### config.mk
export PLATFORM = asap7
export DESIGN_NAME = multicycle_control
export DESIGN_NICKNAME = d
export VERILOG_FILES = /design/src/rtl/multicycle_control.sv
export SDC_FILE = /design/constraint.sdc
export NUM_CORES = 1
export LEC_CHECK = 0
export ABC_AREA = 1
export CAP_MARGIN = 15
export CORE_MARGIN = 1
export CORE_UTILIZATION = 50
export CORNER = WC
export CTS_CLUSTER_SIZE = 25
export DETAILED_ROUTE_END_ITERATION = 8
export DONT_BUFFER_PORTS = 1
export GPL_TIMING_DRIVEN = 1
export PLACE_DENSITY = 0.71
export SYNTH_ARGS = -nofsm -noshare
export SYNTH_HDL_FRONTEND = slang
export SYNTH_SLANG_ARGS = --single-unit
### constraint.sdc
# times in ps, capacitances in fF
create_clock -name clk -period 500 [get_ports clk]
set_input_delay 0 -clock clk [delete_from_list [all_inputs] [get_ports clk]]
set_output_delay 0 -clock clk [all_outputs]
set_load 5 [all_outputs]
### src/rtl/multicycle_control.sv
// Multi-cycle RV32I control FSM: sequences fetch/decode/execute/memory/writeback over a shared datapath.
// Optional JALR support is compiled in when CTRL_JALR_EN is defined.
module multicycle_control #(
    parameter int MEM_WAIT_MAX = 15,
    parameter int WAIT_CNT_W   = 8
) (
    input  logic        clk,
    input  logic        rst_n,
    input  logic [31:0] instr,
    input  logic        eq,
    input  logic        mem_ready,
    output logic        mem_req,
    output logic        mem_we,
    output logic        adr_src,
    output logic        ir_write,
    output logic        pc_write,
    output logic        reg_write,
    output logic [1:0]  alu_src_a,
    output logic [1:0]  alu_src_b,
    output logic [2:0]  imm_src,
    output logic [2:0]  alu_ctrl,
    output logic [1:0]  result_src,
    output logic        fault,
    output logic [3:0]  state_dbg
);

    typedef enum logic [3:0] {
        S_FETCH  = 4'd0,
        S_DECODE = 4'd1,
        S_MEMADR = 4'd2,
        S_MEMRD  = 4'd3,
        S_MEMWB  = 4'd4,
        S_MEMWR  = 4'd5,
        S_EXECR  = 4'd6,
        S_EXECI  = 4'd7,
        S_ALUWB  = 4'd8,
        S_BRANCH = 4'd9,
        S_JAL    = 4'd10,
        S_LUI    = 4'd11,
        S_JALR   = 4'd12,
        S_FAULT  = 4'd15
    } state_t;

    typedef struct packed {
        logic       mem_req;
        logic       mem_we;
        logic       adr_src;
        logic       fetch;
        logic       branch;
        logic       pc_write;
        logic       reg_write;
        logic [1:0] alu_src_a;
        logic [1:0] alu_src_b;
        logic [2:0] imm_src;
        logic [2:0] alu_ctrl;
        logic [1:0] result_src;
        logic       fault;
    } ctrl_t;

    localparam logic [WAIT_CNT_W-1:0] WAIT_LAST = WAIT_CNT_W'(MEM_WAIT_MAX - 1);

    state_t                state;
    state_t                state_nxt;
    logic [WAIT_CNT_W-1:0] wait_cnt;
    logic [WAIT_CNT_W-1:0] wait_cnt_nxt;
    ctrl_t                 ctrl_q;

    logic [6:0] opcode;
    logic [2:0] funct3;
    logic       unused_instr_bits;

    assign opcode            = instr[6:0];
    assign funct3            = instr[14:12];
    assign unused_instr_bits = ^{instr[31], instr[29:15], instr[11:7]};

    function automatic logic [2:0] alu_op(input logic [2:0] f3, input logic sub);
        logic [2:0] op;
        op = 3'b000;
        case (f3)
            3'b000:  op = sub ? 3'b001 : 3'b000;
            3'b100:  op = 3'b100;
            3'b110:  op = 3'b011;
            3'b111:  op = 3'b010;
            3'b010:  op = 3'b101;
            default: op = 3'b000;
        endcase
        return op;
    endfunction

    function automatic logic f3_supported(input logic [2:0] f3);
        return (f3 == 3'b000) || (f3 == 3'b010) || (f3 == 3'b100) ||
               (f3 == 3'b110) || (f3 == 3'b111);
    endfunction

    // Moore decode of a state; instr is stable from DECODE onward because IR only loads in FETCH
    function automatic ctrl_t decode(input state_t s, input logic [31:0] ir);
        ctrl_t c;
        c = '0;
        case (s)
            S_FETCH: begin
                c.mem_req    = 1'b1;
                c.fetch      = 1'b1;
                c.alu_src_b  = 2'b10;
                c.result_src = 2'b10;
            end
            S_DECODE: begin
                c.alu_src_a = 2'b01;
                c.alu_src_b = 2'b01;
                c.imm_src   = 3'b010;
            end
            S_MEMADR: begin
                c.alu_src_a = 2'b10;
                c.alu_src_b = 2'b01;
                c.imm_src   = ir[5] ? 3'b001 : 3'b000;
            end
            S_MEMRD: begin
                c.mem_req = 1'b1;
                c.adr_src = 1'b1;
            end
            S_MEMWB: begin
                c.reg_write  = 1'b1;
                c.result_src = 2'b01;
            end
            S_MEMWR: begin
                c.mem_req = 1'b1;
                c.mem_we  = 1'b1;
                c.adr_src = 1'b1;
            end
            S_EXECR: begin
                c.alu_src_a = 2'b10;
                c.alu_ctrl  = alu_op(ir[14:12], ir[30]);
            end
            S_EXECI: begin
                c.alu_src_a = 2'b10;
                c.alu_src_b = 2'b01;
                c.alu_ctrl  = alu_op(ir[14:12], 1'b0);
            end
            S_ALUWB: begin
                c.reg_write = 1'b1;
            end
            S_BRANCH: begin
                c.alu_src_a = 2'b10;
                c.imm_src   = 3'b010;
                c.alu_ctrl  = 3'b001;
                c.branch    = (ir[14:13] == 2'b00);
            end
            S_JAL: begin
                c.pc_write   = 1'b1;
                c.alu_src_a  = 2'b01;
                c.alu_src_b  = 2'b01;
                c.imm_src    = 3'b011;
                c.result_src = 2'b10;
            end
            S_JALR: begin
                c.pc_write   = 1'b1;
                c.alu_src_a  = 2'b10;
                c.alu_src_b  = 2'b01;
                c.result_src = 2'b10;
            end
            S_LUI: begin
                c.alu_src_a = 2'b11;
                c.alu_src_b = 2'b01;
                c.imm_src   = 3'b100;
            end
            S_FAULT: begin
                c.fault = 1'b1;
            end
            default: begin
                c.fault = 1'b1;
            end
        endcase
        return c;
    endfunction

    always_comb begin
        state_nxt    = state;
        wait_cnt_nxt = '0;
        case (state)
            S_FETCH:  if (ctrl_q.mem_req && mem_ready) state_nxt = S_DECODE;
            S_DECODE: begin
                case (opcode)
                    7'b0000011, 7'b0100011: state_nxt = S_MEMADR;
                    7'b0110011:             state_nxt = S_EXECR;
                    7'b0010011:             state_nxt = S_EXECI;
                    7'b1100011:             state_nxt = S_BRANCH;
                    7'b1101111:             state_nxt = S_JAL;
                    7'b0110111:             state_nxt = S_LUI;
`ifdef CTRL_JALR_EN
                    7'b1100111:             state_nxt = (funct3 == 3'b000) ? S_JALR : S_FAULT;
`endif
                    default:                state_nxt = S_FAULT;
                endcase
            end
            S_MEMADR: state_nxt = opcode[5] ? S_MEMWR : S_MEMRD;
            S_MEMRD:  if (mem_ready) state_nxt = S_MEMWB;
            S_MEMWB:  state_nxt = S_FETCH;
            S_MEMWR:  if (mem_ready) state_nxt = S_FETCH;
            S_EXECR,
            S_EXECI:  state_nxt = f3_supported(funct3) ? S_ALUWB : S_FAULT;
            S_ALUWB:  state_nxt = S_FETCH;
            S_BRANCH: state_nxt = (funct3[2:1] == 2'b00) ? S_FETCH : S_FAULT;
            S_JAL,
            S_JALR,
            S_LUI:    state_nxt = S_ALUWB;
            S_FAULT:  state_nxt = S_FAULT;
            default:  state_nxt = S_FAULT;
        endcase

        // Any non-waiting cycle leaves the counter at zero, so each memory state starts fresh
        if (ctrl_q.mem_req && !mem_ready) begin
            if (wait_cnt == WAIT_LAST) begin
                state_nxt = S_FAULT;
            end else begin
                wait_cnt_nxt = wait_cnt + 1'b1;
            end
        end
    end

    always_ff @(posedge clk or negedge rst_n) begin
        if (!rst_n) begin
            state    <= S_FETCH;
            wait_cnt <= '0;
            ctrl_q   <= '0;
        end else begin
            state    <= state_nxt;
            wait_cnt <= wait_cnt_nxt;
            ctrl_q   <= decode(state_nxt, instr);
        end
    end

    assign mem_req    = ctrl_q.mem_req;
    assign mem_we     = ctrl_q.mem_we;
    assign adr_src    = ctrl_q.adr_src;
    assign reg_write  = ctrl_q.reg_write;
    assign alu_src_a  = ctrl_q.alu_src_a;
    assign alu_src_b  = ctrl_q.alu_src_b;
    assign imm_src    = ctrl_q.imm_src;
    assign alu_ctrl   = ctrl_q.alu_ctrl;
    assign result_src = ctrl_q.result_src;
    assign fault      = ctrl_q.fault;
    assign state_dbg  = state;

    // IR and PC strobes in FETCH only fire on the handshake; branch PC update follows the comparison
    assign ir_write = ctrl_q.fetch & mem_ready;
    assign pc_write = ctrl_q.pc_write | (ctrl_q.fetch & mem_ready) |
                      (ctrl_q.branch & (eq ^ instr[12]));

endmodule

* Word-level counts from Yosys, hierarchy flattened *
Cells that the tools add are included.

word-level totals
  output and inout bits = 23
  flip-flop bits (word level) = 32
  bits of input ports = 36

cells by class
  mux-type cells = 29
  bitwise gates (word level) = 5
  equal/unequal tests = 36
  reduce and logical (&&, ||, !) cells = 25
  add/sub/neg operators = 1

operators by type and width
  operator             number
  $eq 4x4->1 const B   10
  $pmux 4 s9           1
  $eq 4x3->1 const B   8
  $mux 4               6
  $pmux 3 s4           2
  $pmux 4 s6           1
  $eq 7x6->1 const B   3
  $eq 4x2->1 const B   4
  $mux 8               2
  $reduce_or 2->1      8
  $pmux 3 s5           1
  $eq 7x7->1 const B   2
  $reduce_or 13->1     1
  $mux 1               10
  $eq 3x3->1 const B   3
  $pmux 3 s3           1
  $reduce_or 3->1      3
  $add 8x1->8 const B  1
  $eq 4x1->1 const B   2
  $eq 8x4->1 const B   1
  $logic_not 4->1      2
  $pmux 2 s2           2
  $eq 7x2->1 const B   1
  $eq 7x5->1 const B   1
  other kinds (13)     20

* Logic depth before layout (Yosys ltp) *
Gate-level depths: netlist (run 1).

  depth after elaboration = 12
  mapped depth = 12
  depth with buffers taken out = 12

* Least setup slack after synthesis (run 1) *
OpenSTA, ideal clock, no wires.

  kind = reg2reg
  from = register state[3], in the netlist state_dbg[3]
  to = register ctrl_q, in the netlist mem_req
  slack = 4.4 ps
  stages on the path, launching flop included = 12
  arrival = 459.5 ps
  clock period less this slack = 495.6 ps
  required time = 464.0 ps
  cells stage by stage = DFFASRHQNx1 INVx4 OAI21x1 OAI21x1 NOR2x1 NAND2x2 NOR2x2 AOI21x1 INVx2 NOR2x2 NOR2x2 NAND2x2

between the ends
  word-level cells in the longest chain between the ends = 8
  elaborated cells between the ends (all ways) = 27

ends and longest elaborated chain
  element                                          line  RTL
  from (decl)                                      62    state_t state;
  from (signal assigned)                           225   state <= state_nxt;
  $eq 4x4->1 / $eq 4x3->1 (equally long branches)  178   case (state)
  $reduce_or 3->1, or another cell as far along    178
  $pmux 4 s9 *                                     178
  $mux 4                                           211   if (wait_cnt == WAIT_LAST) begin
  $mux 4 *                                         210   if (ctrl_q.mem_req && !mem_ready) begin
  $eq 4x3->1, or another cell as far along         99    case (s)
  $reduce_or 3->1 (no line) *                      --
  $mux 1 *                                         99
  to (signal assigned)                             227   ctrl_q <= decode(state_nxt, instr);
  to (decl)                                        66    ctrl_t ctrl_q;

Mark *: on every way between the ends. The rest lies on a longest branch, timed or not.

* Worst setup path after layout (run 1) *
  from = register state[1], in the netlist state_dbg[1]
  to = register ctrl_q, in the netlist alu_ctrl[0]

between the ends
  word-level cells in the longest chain between the ends = 7
  elaborated cells between the ends (all ways) = 26

ends and longest elaborated chain
  element                                          line
  $eq 4x4->1 / $eq 4x3->1 (equally long branches)  178
  $reduce_or 3->1, or another cell as far along    178
  $pmux 4 s9 *                                     178
  $mux 4                                           211
  $mux 4 *                                         210
  $eq 4x4->1 / $eq 4x3->1 (equally long branches)  99
  $pmux 3 s3 *                                     99

Marks and branches as above.

==> flow_summary.json, run 1 <==
{
  "status": "completed",
  "max_freq_mhz": 2090,
  "n_antenna_cell": 0,
  "synth_top_area_share_pct": 38.3,
  "period_share_pct": 95.5,
  "final_cell_mix": "INVx1, BUFx2, DFFASRHQNx1, TIEHIx1, NOR2x1",
  "clk_latency_ps": 76,
  "whs_path_depth": 7,
  "die-area_um2": 96.7,
  "maxCapViolations": 0,
  "setup_viol": 0,
  "grt_max_degree": 32,
  "core_um2": 58.8,
  "power_switching_share_pct": 52.3,
  "ant_nets": 0,
  "fill_cells": 316,
  "grt_setup_unrepaired": "no",
  "syn_inst": 239,
  "final-hold-violation-count": 0,
  "synth.avg_cell_area_um2": 0.128,
  "synth_compound_area_share_pct": 10.7,
  "layout.nets": 343,
  "start_kind": "flip-flop",
  "r2r_cells": 12,
  "track_usage_pct": 6.56,
  "vias_per_cell": 5.40,
  "cts_tree": "done",
  "ff2ff_setup_slack_ps": 23,
  "r2r_end": "alu_ctrl[0]",
  "worstSetupPathType": "flip-flop to flip-flop",
  "dp_hpwl_um": 388,
  "switchingPower_uw": 173,
  "avgRoutedWirePerCell_um": 1.34,
  "power_density_mw_per_mm2": 9030,
  "timing.slew.headroom_pct": 34.2,
  "cts_sinks": 31,
  "leakagePower_uw": 0.341,
  "ys_warn_count": 1,
  "cts-root-buf": "BUFx2",
  "r2r_start": "state_dbg[1]",
  "gr-total-overflow": 0,
  "wl_um": 489,
  "fin_crit_ps": 477,
  "slew_viol_final": 0,
  "start_util_pct": 52.2,
  "synth_xor_area_share_pct": 0.523,
  "crit_fanout": 6,
  "synth_fa_ha_area_share_pct": 0,
  "hold_path_class": "input port to flip-flop",
  "yosysUniqueCellTypes": 31,
  "clockPowerShare_pct": 12.1,
  "syn_area_um2": 30.7,
  "final_common_cell": "INVx1",
  "whs_ps": 6.18,
  "crit_arrival_ps": 521,
  "cp-startpoint": "state_dbg[1]",
  "yosysTopAreaCell": "DFFASRHQNx1",
  "grt_pass1_vias": 1856,
  "synth_comb_area_leader": "simple AND/OR/NAND/NOR gates",
  "ir_drop_v": 0.00239,
  "dieHeight_um": 9.83,
  "drt_iter0_drc": 35,
  "num_rows": 28,
  "skew_ps": 7.97,
  "synthTopCellsByArea": "DFFASRHQNx1, NOR2x1, INVx1",
  "power_frac_comb_pct": 66.3,
  "required_ps": 544,
  "tns_ps": 0,
  "synth_simple_gate_area_share_pct": 36.9,
  "clock_path_buffers": 2,
  "drtPass1Iterations": 3,
  "critPathCaptureType": "flip-flop",
  "syn_to_final_growth_pct": 19.3,
  "pwr-share-seq_pct": 21.5,
  "portBuffers": 0,
  "crit_end": "alu_ctrl[0]",
  "path_clk_slew_ps": 48,
  "ios": 59,
  "num_vias": 1966,
  "final_layout_size_suffix_gt1_share_pct": 31.8,
  "drc_errors": 0,
  "yosysSeqAreaShare_pct": 38.3,
  "htree_levels": 2,
  "synth-seq-cells": 31,
  "grt_pass1_wl_um": 801,
  "cts_made_buffers": 5,
  "p_int_uw": 158,
  "die_w_um": 9.83,
  "place_congestion": 0.502,
  "worstMarginPinSlew_ps": 210
}
-- Yosys cell counts, drive strengths merged --
library cell and count:
AND2 8, AND3 13, AND4 1, AO21 6
AO221 1, AOI21 7, AOI211 1, AOI22 1
BUF 14, DFFASRHQN 31, INV 60, NAND2 31
NAND3 13, NOR2 31, NOR3 2, OA21 3
OA211 1, OAI21 9, OR2 2, OR3 2
TIEHI 1, XOR2 1
-- critical path, stage by stage, from the launching register on --
cell         delay, ps
DFFASRHQNx1         89
BUFx3               47
NAND2x1             26
NAND2x1             29
OAI21x1             21
NOR2x1              36
NAND2x2             26
NOR2x2              23
BUFx3               36
NAND3x2             25
NOR2x1              34
INVx1               23
NAND3x1             27
-- kinds of logic (layout without fill, tap and decap cells) --
logic type	count (synthesis)	count (layout)
compound gates	29	29
buf+inv	74	113
other cells	1	31
simple gates	103	103
flops	31	31
xor+xnor	1	1
-- power groups by stage --
| stage | sequential, uW | combinational (uW) | clock [uW] |
|---|---|---|---|
| CTS | 73.3 | 216 | 40.7 |
| finish | 71.2 | 219 | 40.1 |
| detailed placement | 76.9 | 207 | 0 |
| global placement | 76.8 | 206 | 0 |
| global route | 71.9 | 230 | 42.5 |
| floorplan | 76.5 | 188 | 0 |
-- sequential cells by signal, indices dropped and copies added, names as in the netlist, 2 cells and up --
| name | flops |
|---|---|
| result_src | 2 |
| imm_src | 3 |
| alu_src_a | 2 |
| state_dbg | 4 |
| alu_ctrl | 3 |
| ctrl_q | 2 |
| wait_cnt | 8 |
| alu_src_b | 2 |
-- layer usage --
layer	vias to the layer above	GRT usage (%)	wire length, um
M7	-	0	0
M6	0	0	0
M5	0	2.95	19
M4	20	2.58	44
M3	82	12.8	243
M2	1053	13.9	181
M1	811	-	-
-- cell type report --
cell class	instances	area, um^2	share of cell area [%]
Multi-Input combinational cell	133	14.8	40.3
Clock inverter	1	0.0729	0.199
Tie cell	31	1.36	3.70
Tap cell	56	1.63	4.46
Timing Repair Buffer	45	3.37	9.20
Clock buffer	7	0.744	2.03
Sequential cell	31	11.8	32.1
Inverter	60	2.93	8.00
-- metrics by stage --
| stage | util, % | total power (uW) | std cells | setup slack (ps) | cell area, um^2 |
|---|---|---|---|---|---|
| 2_1_floorplan | - | 265 | 269 | 4.42 | 32.0 |
| 3_3_place_gp | 56.7 | 283 | 323 | 8.14 | 33.3 |
| 3_5_place_dp | 56.7 | 284 | 323 | 4.65 | 33.3 |
| 4_1_cts | 61.6 | 330 | 359 | 3.98 | 36.2 |
| 5_1_grt | 62.3 | 344 | 364 | 0.683 | 36.6 |
| 6_report | 62.3 | 331 | 364 | 22.6 | 36.6 |
-- how the worst min path moves through the flow --
stage	from	endpoint	slack, ps
finish	instr[5]	state_dbg[0]	6
global route	instr[5]	state_dbg[0]	7
CTS	instr[5]	state_dbg[0]	1
detailed placement	rst_n	alu_ctrl[1]	-28
global placement	rst_n	alu_ctrl[1]	-28
floorplan	rst_n	adr_src	-28
-- what timing repair did --
item / 4_1_cts / 5_1_grt
hold buffers: 26 / 1
setup endpoints to repair: 3 / 8
gates resized for setup: 0 / 1
setup buffers: 2 / 4
endpoints found under the hold margin: 49 / 1
No activity file was read; power rests on OpenSTA's default activity.
==> inputs of run 2 (changes only) <==
--- a/config.mk
+++ b/config.mk
@@ -7,6 +7,7 @@
 export LEC_CHECK = 0
 export ABC_AREA = 1
 export CAP_MARGIN = 15
+export CORE_ASPECT_RATIO = 2
 export CORE_MARGIN = 1
 export CORE_UTILIZATION = 50
 export CORNER = WC
@@ -15,6 +16,7 @@
 export DONT_BUFFER_PORTS = 1
 export GPL_TIMING_DRIVEN = 1
 export PLACE_DENSITY = 0.71
+export SKIP_CTS_REPAIR_TIMING = 1
 export SYNTH_ARGS = -nofsm -noshare
 export SYNTH_HDL_FRONTEND = slang
 export SYNTH_SLANG_ARGS = --single-unit
==> run 2 against run 1 <==
  * Die area is 2.0% higher
  * Worst setup slack worse by 0.89 ps
  * Global-route usage rose by 0.30 points
  * Total power rose by 0.77%
  * Highest routed layer unchanged
  * The run now ends with hold timing unresolved
  * Worst hold slack lost 11 ps
  * Sequential cell count unchanged
  * Combinational power barely moved
  * Clock skew shrank 3.0 ps
==> flow_summary.json, run 2 (synthesis results as in run 1) <==
{
  "drtPass1Iterations": 4,
  "worstMarginPinSlew_ps": 201,
  "timing.slew.headroom_pct": 37.1,
  "fill_cells": 346,
  "grt_setup_unrepaired": "no",
  "largest_register": "wait_cnt",
  "final_cell_mix": "INVx1, BUFx2, DFFASRHQNx1, TIEHIx1, NOR2x1",
  "setup_viol": 0,
  "ir_drop_v": 0.00501,
  "wl_um": 530,
  "crit_fanout": 5,
  "period_share_pct": 95.7,
  "crit_arrival_ps": 524,
  "final-hold-violation-count": 1,
  "status": "complete, but fails checks",
  "wl_m4_um": 36,
  "whs_ps": -5.26,
  "place_congestion": 0.549,
  "num_vias": 1962,
  "ios": 59,
  "final_layout_size_suffix_gt1_share_pct": 29.5,
  "htree_levels": 2,
  "cts_tree": "done",
  "die-area_um2": 98.6,
  "required_ps": 546,
  "num_rows": 40,
  "gr-total-overflow": 0,
  "largest_reg_flops": 8,
  "drt_iter0_drc": 28,
  "track_usage_pct": 6.86,
  "die_w_um": 7.54,
  "violations": "hold timing",
  "clk_latency_ps": 77,
  "n_antenna_cell": 0,
  "path_clk_slew_ps": 28,
  "core_um2": 59.5,
  "grt_max_degree": 32,
  "fin_area_um2": 36.8,
  "final_common_cell": "INVx1",
  "wl_m2_um": 142,
  "max_freq_mhz": 2090,
  "worstSetupPathType": "flip-flop to flip-flop",
  "critPathCaptureType": "flip-flop",
  "drc_errors": 0,
  "hold_path_class": "input port to flip-flop",
  "maxCapViolations": 0,
  "slew_viol_final": 0,
  "tns_ps": 0,
  "portBuffers": 0,
  "syn_to_final_growth_pct": 19.8,
  "clock_path_buffers": 2,
  "start_util_pct": 51.6,
  "start_kind": "flip-flop",
  "dp_hpwl_um": 449,
  "layout.nets": 334,
  "grt_pass1_wl_um": 835,
  "wl_m3_um": 322,
  "leakagePower_uw": 0.336,
  "cts-root-buf": "BUFx4",
  "grt_pass1_vias": 1870,
  "p_total_uw": 333,
  "cts_sinks": 31,
  "ant_nets": 0,
  "fin_crit_ps": 478,
  "power_density_mw_per_mm2": 9070,
  "skew_ps": 5.01,
  "vias_per_cell": 5.19,
  "multi_input_area_um2": 14.8,
  "dieHeight_um": 13.1,
  "avgRoutedWirePerCell_um": 1.40,
  "final_core_util_pct": 61.8,
  "cts_made_buffers": 5,
  "r2r_cells": 10,
  "dpl_cell_area_um2": 34.0,
  "highest_layer": "M5",
  "seqCellArea_um2": 11.8,
  "whs_path_depth": 6
}
## run 2: metrics by stage
stage | cells | hold slack [ps] | setup WS, ps
global route | 378 | 0.540 | 6.68
detailed placement | 347 | -27.7 | 8.30
floorplan | 269 | -28.2 | 4.42
finish | 378 | -5.26 | 21.7
CTS | 354 | -116 | 6.65
global placement | 347 | -27.6 | 9.08
## run 2: metal layers
layer	vias to the layer above	GRT usage, %
M1	791	-
M3	86	16.7
M2	1061	10.2
M5	0	3.83
M6	0	0
M4	24	2.28
M7	-	0
## run 2: worst paths after layout
check,start,slack [ps],end
max,state_dbg[0],22,alu_ctrl[0]
min,instr[4],-5,state_dbg[0]
max reg2reg,state_dbg[0],22,alu_ctrl[0]
min reg2reg,wait_cnt[1],111,wait_cnt[1]
max in group asynchronous,rst_n,448,state_dbg[3]
min in group asynchronous,rst_n,0.7,alu_src_b[0]
## run 2: critical path: stages, from the launching register on
cell,delay [ps]
DFFASRHQNx1,122
BUFx3,48
NOR2x2,24
NAND3x1,25
INVx1,19
NOR2x1,29
NAND2x2,45
NAND3x1,43
NOR2x1,40
INVx1,25
NAND3x1,28
## run 2: final cells by class
class / count / area share, %
Clock buffer: 7 / 2.42
Sequential cell: 31 / 32.0
Multi-Input combinational cell: 133 / 40.1
Tap cell: 80 / 6.35
Timing Repair Buffer: 36 / 7.46
Inverter: 60 / 7.97
Tie cell: 31 / 3.69
## run 2: power breakdown
group          internal (uW)  switching [uW]
Combinational           69.0             149
Clock                   25.8            17.8
Sequential              65.0            6.52
Total                    160             173
==> inputs of run 3 (changes only) <==
--- a/config.mk
+++ b/config.mk
@@ -7,15 +7,17 @@
 export LEC_CHECK = 0
 export ABC_AREA = 1
 export CAP_MARGIN = 15
+export CELL_PAD_IN_SITES_DETAIL_PLACEMENT = 0
+export CELL_PAD_IN_SITES_GLOBAL_PLACEMENT = 1
 export CORE_ASPECT_RATIO = 2
 export CORE_MARGIN = 1
-export CORE_UTILIZATION = 50
+export CORE_UTILIZATION = 30
 export CORNER = WC
 export CTS_CLUSTER_SIZE = 25
 export DETAILED_ROUTE_END_ITERATION = 8
 export DONT_BUFFER_PORTS = 1
 export GPL_TIMING_DRIVEN = 1
-export PLACE_DENSITY = 0.71
+export PLACE_DENSITY = 0.58
 export SKIP_CTS_REPAIR_TIMING = 1
 export SYNTH_ARGS = -nofsm -noshare
 export SYNTH_HDL_FRONTEND = slang
==> run 3 against run 2 <==
  * The flow still finishes with violations (hold timing)
  * Core utilization shrank 24 points
  * Register-to-register slack is essentially flat
  * Sequential cell count is the same
  * Worst hold slack gained 2.2 ps
  * First-iteration DRC count grew 46%
  * Maximum frequency grew 0.19%
  * Sequential power shrank 0.6%
  * Highest routed layer unchanged
  * Critical endpoint unchanged
  * Non-clock buffer count grew 2
  * Die area grew 51%
  * Total power grew 0.67%
  * Cell area grew 2.3%
==> flow_summary.json, run 3 (synthesis results as in run 1) <==
{
  "vias_per_cell": 4.76,
  "ir_drop_v": 0.00177,
  "avgRoutedWirePerCell_um": 1.43,
  "slowest_delay_ps": 116,
  "ant_nets": 0,
  "fill_cells": 570,
  "drc_errors": 0,
  "skew_ps": 5.08,
  "worstSetupPathType": "flip-flop to flip-flop",
  "wl_um": 579,
  "clock_path_buffers": 2,
  "cts_sinks": 31,
  "drt_iter0_drc": 41,
  "largest_reg_flops": 8,
  "crit_arrival_ps": 524,
  "final_layout_size_suffix_gt1_share_pct": 30.0,
  "cts-root-buf": "BUFx4",
  "final_cell_mix": "INVx1, BUFx2, DFFASRHQNx1, TIEHIx1, NOR2x1",
  "clk_latency_ps": 78,
  "portBuffers": 0,
  "seqCellArea_um2": 11.8,
  "grt_setup_unrepaired": "no",
  "leakagePower_uw": 0.339,
  "drtPass1Iterations": 3,
  "r2r_cells": 11,
  "largest_register": "wait_cnt",
  "timing.slew.headroom_pct": 33.6,
  "multi_input_area_um2": 14.8,
  "path_common_cell": "NAND2x2",
  "whs_ps": -3.04,
  "dp_hpwl_um": 503,
  "dieHeight_um": 16.3,
  "place_congestion": 0.510,
  "final-hold-violation-count": 1,
  "htree_levels": 2,
  "path_cells": "BUFx2, NOR2x2, NAND2x2, INVx2, AOI21x1, NAND2x2, BUFx3, NAND3x2, NOR2x1, INVx1, NAND3x1",
  "hold_path_class": "input port to flip-flop",
  "num_rows": 52,
  "worstMarginPinSlew_ps": 212,
  "setup_viol": 0,
  "grt_pass1_vias": 1837,
  "maxCapViolations": 0,
  "die_w_um": 9.15,
  "slowest_stage": "DFFASRHQNx1",
  "n_antenna_cell": 0,
  "tns_ps": 0,
  "final_common_cell": "INVx1",
  "critPathTopFamily": "simple AND/OR/NAND/NOR gates",
  "ios": 59,
  "fin_crit_ps": 477,
  "slew_viol_final": 0,
  "die-area_um2": 149,
  "num_vias": 1924,
  "period_share_pct": 95.5,
  "start_kind": "flip-flop",
  "start_util_pct": 30.9,
  "critPathCaptureType": "flip-flop",
  "dpl_cell_area_um2": 35.1,
  "crit_buf_inv": 4,
  "max_freq_mhz": 2090,
  "core_um2": 99.3,
  "gr-total-overflow": 0,
  "power_density_mw_per_mm2": 8920,
  "layout.nets": 336,
  "crit_fanout": 5,
  "violations": "hold timing",
  "cts_made_buffers": 5,
  "grt_pass1_wl_um": 898,
  "track_usage_pct": 5.00,
  "grt_max_degree": 32,
  "syn_to_final_growth_pct": 22.5,
  "path_clk_slew_ps": 28,
  "required_ps": 547,
  "cts_tree": "done",
  "fin_area_um2": 37.6,
  "cp.depth": 11,
  "status": "complete, but fails checks",
  "ff2ff_setup_slack_ps": 23,
  "whs_path_depth": 6
}
## run 3: final cells by class
type,instances,area share [%]
Multi-Input combinational cell,133,39.2
Sequential cell,31,31.3
Timing Repair Buffer,38,7.68
Inverter,60,7.79
Tap cell,104,8.07
Clock buffer,7,2.37
Tie cell,31,3.61
## run 3: worst paths after layout
| path | from | endpoint |
|---|---|---|
| max | state_dbg[0] | alu_ctrl[0] |
| min | instr[4] | state_dbg[0] |
| max reg2reg | state_dbg[0] | alu_ctrl[0] |
| min reg2reg | wait_cnt[1] | wait_cnt[1] |
| max in group asynchronous | rst_n | wait_cnt[7] |
| min in group asynchronous | rst_n | imm_src[0] |
## run 3: per-stage QoR
stage                     hold WS [ps]  cells  util, %  setup WS [ps]  power, uW
final                            -3.04    404     37.9           22.6        335
after CTS                         -117    382     36.2           8.44        336
after global placement           -26.8    375     35.3           8.65        291
after detailed placement         -26.7    375     35.3           10.2        292
after floorplan                  -28.2    269        -           4.42        265
after global routing              3.40    404     37.9           2.81        352
## run 3: routing by layer
| metal | track usage (%) | wire length, um | vias to the layer above |
|---|---|---|---|
| M6 | 0 | 0 | 0 |
| M7 | 0 | 0 | - |
| M3 | 12.2 | 344 | 59 |
| M2 | 7.53 | 177 | 1047 |
| M1 | - | - | 795 |
| M4 | 1.88 | 34 | 23 |
| M5 | 2.49 | 24 | 0 |
## run 3: where the power goes
part	switching, uW	leakage (uW)	total, uW	internal, uW
sequential	6.13	0.0607	71.2	65.0
combinational	149	0.263	220	71.0
clock	18.3	0.0158	44.2	25.8
## run 3: worst register-to-register path: cells and delay by family (launching register included)
kind / cells / stage delay (ps)
DFF: 1 / 116
and+or+nand+nor: 6 / 174
buffers and inverters: 4 / 136
AOI/OAI and AO/OA: 1 / 21
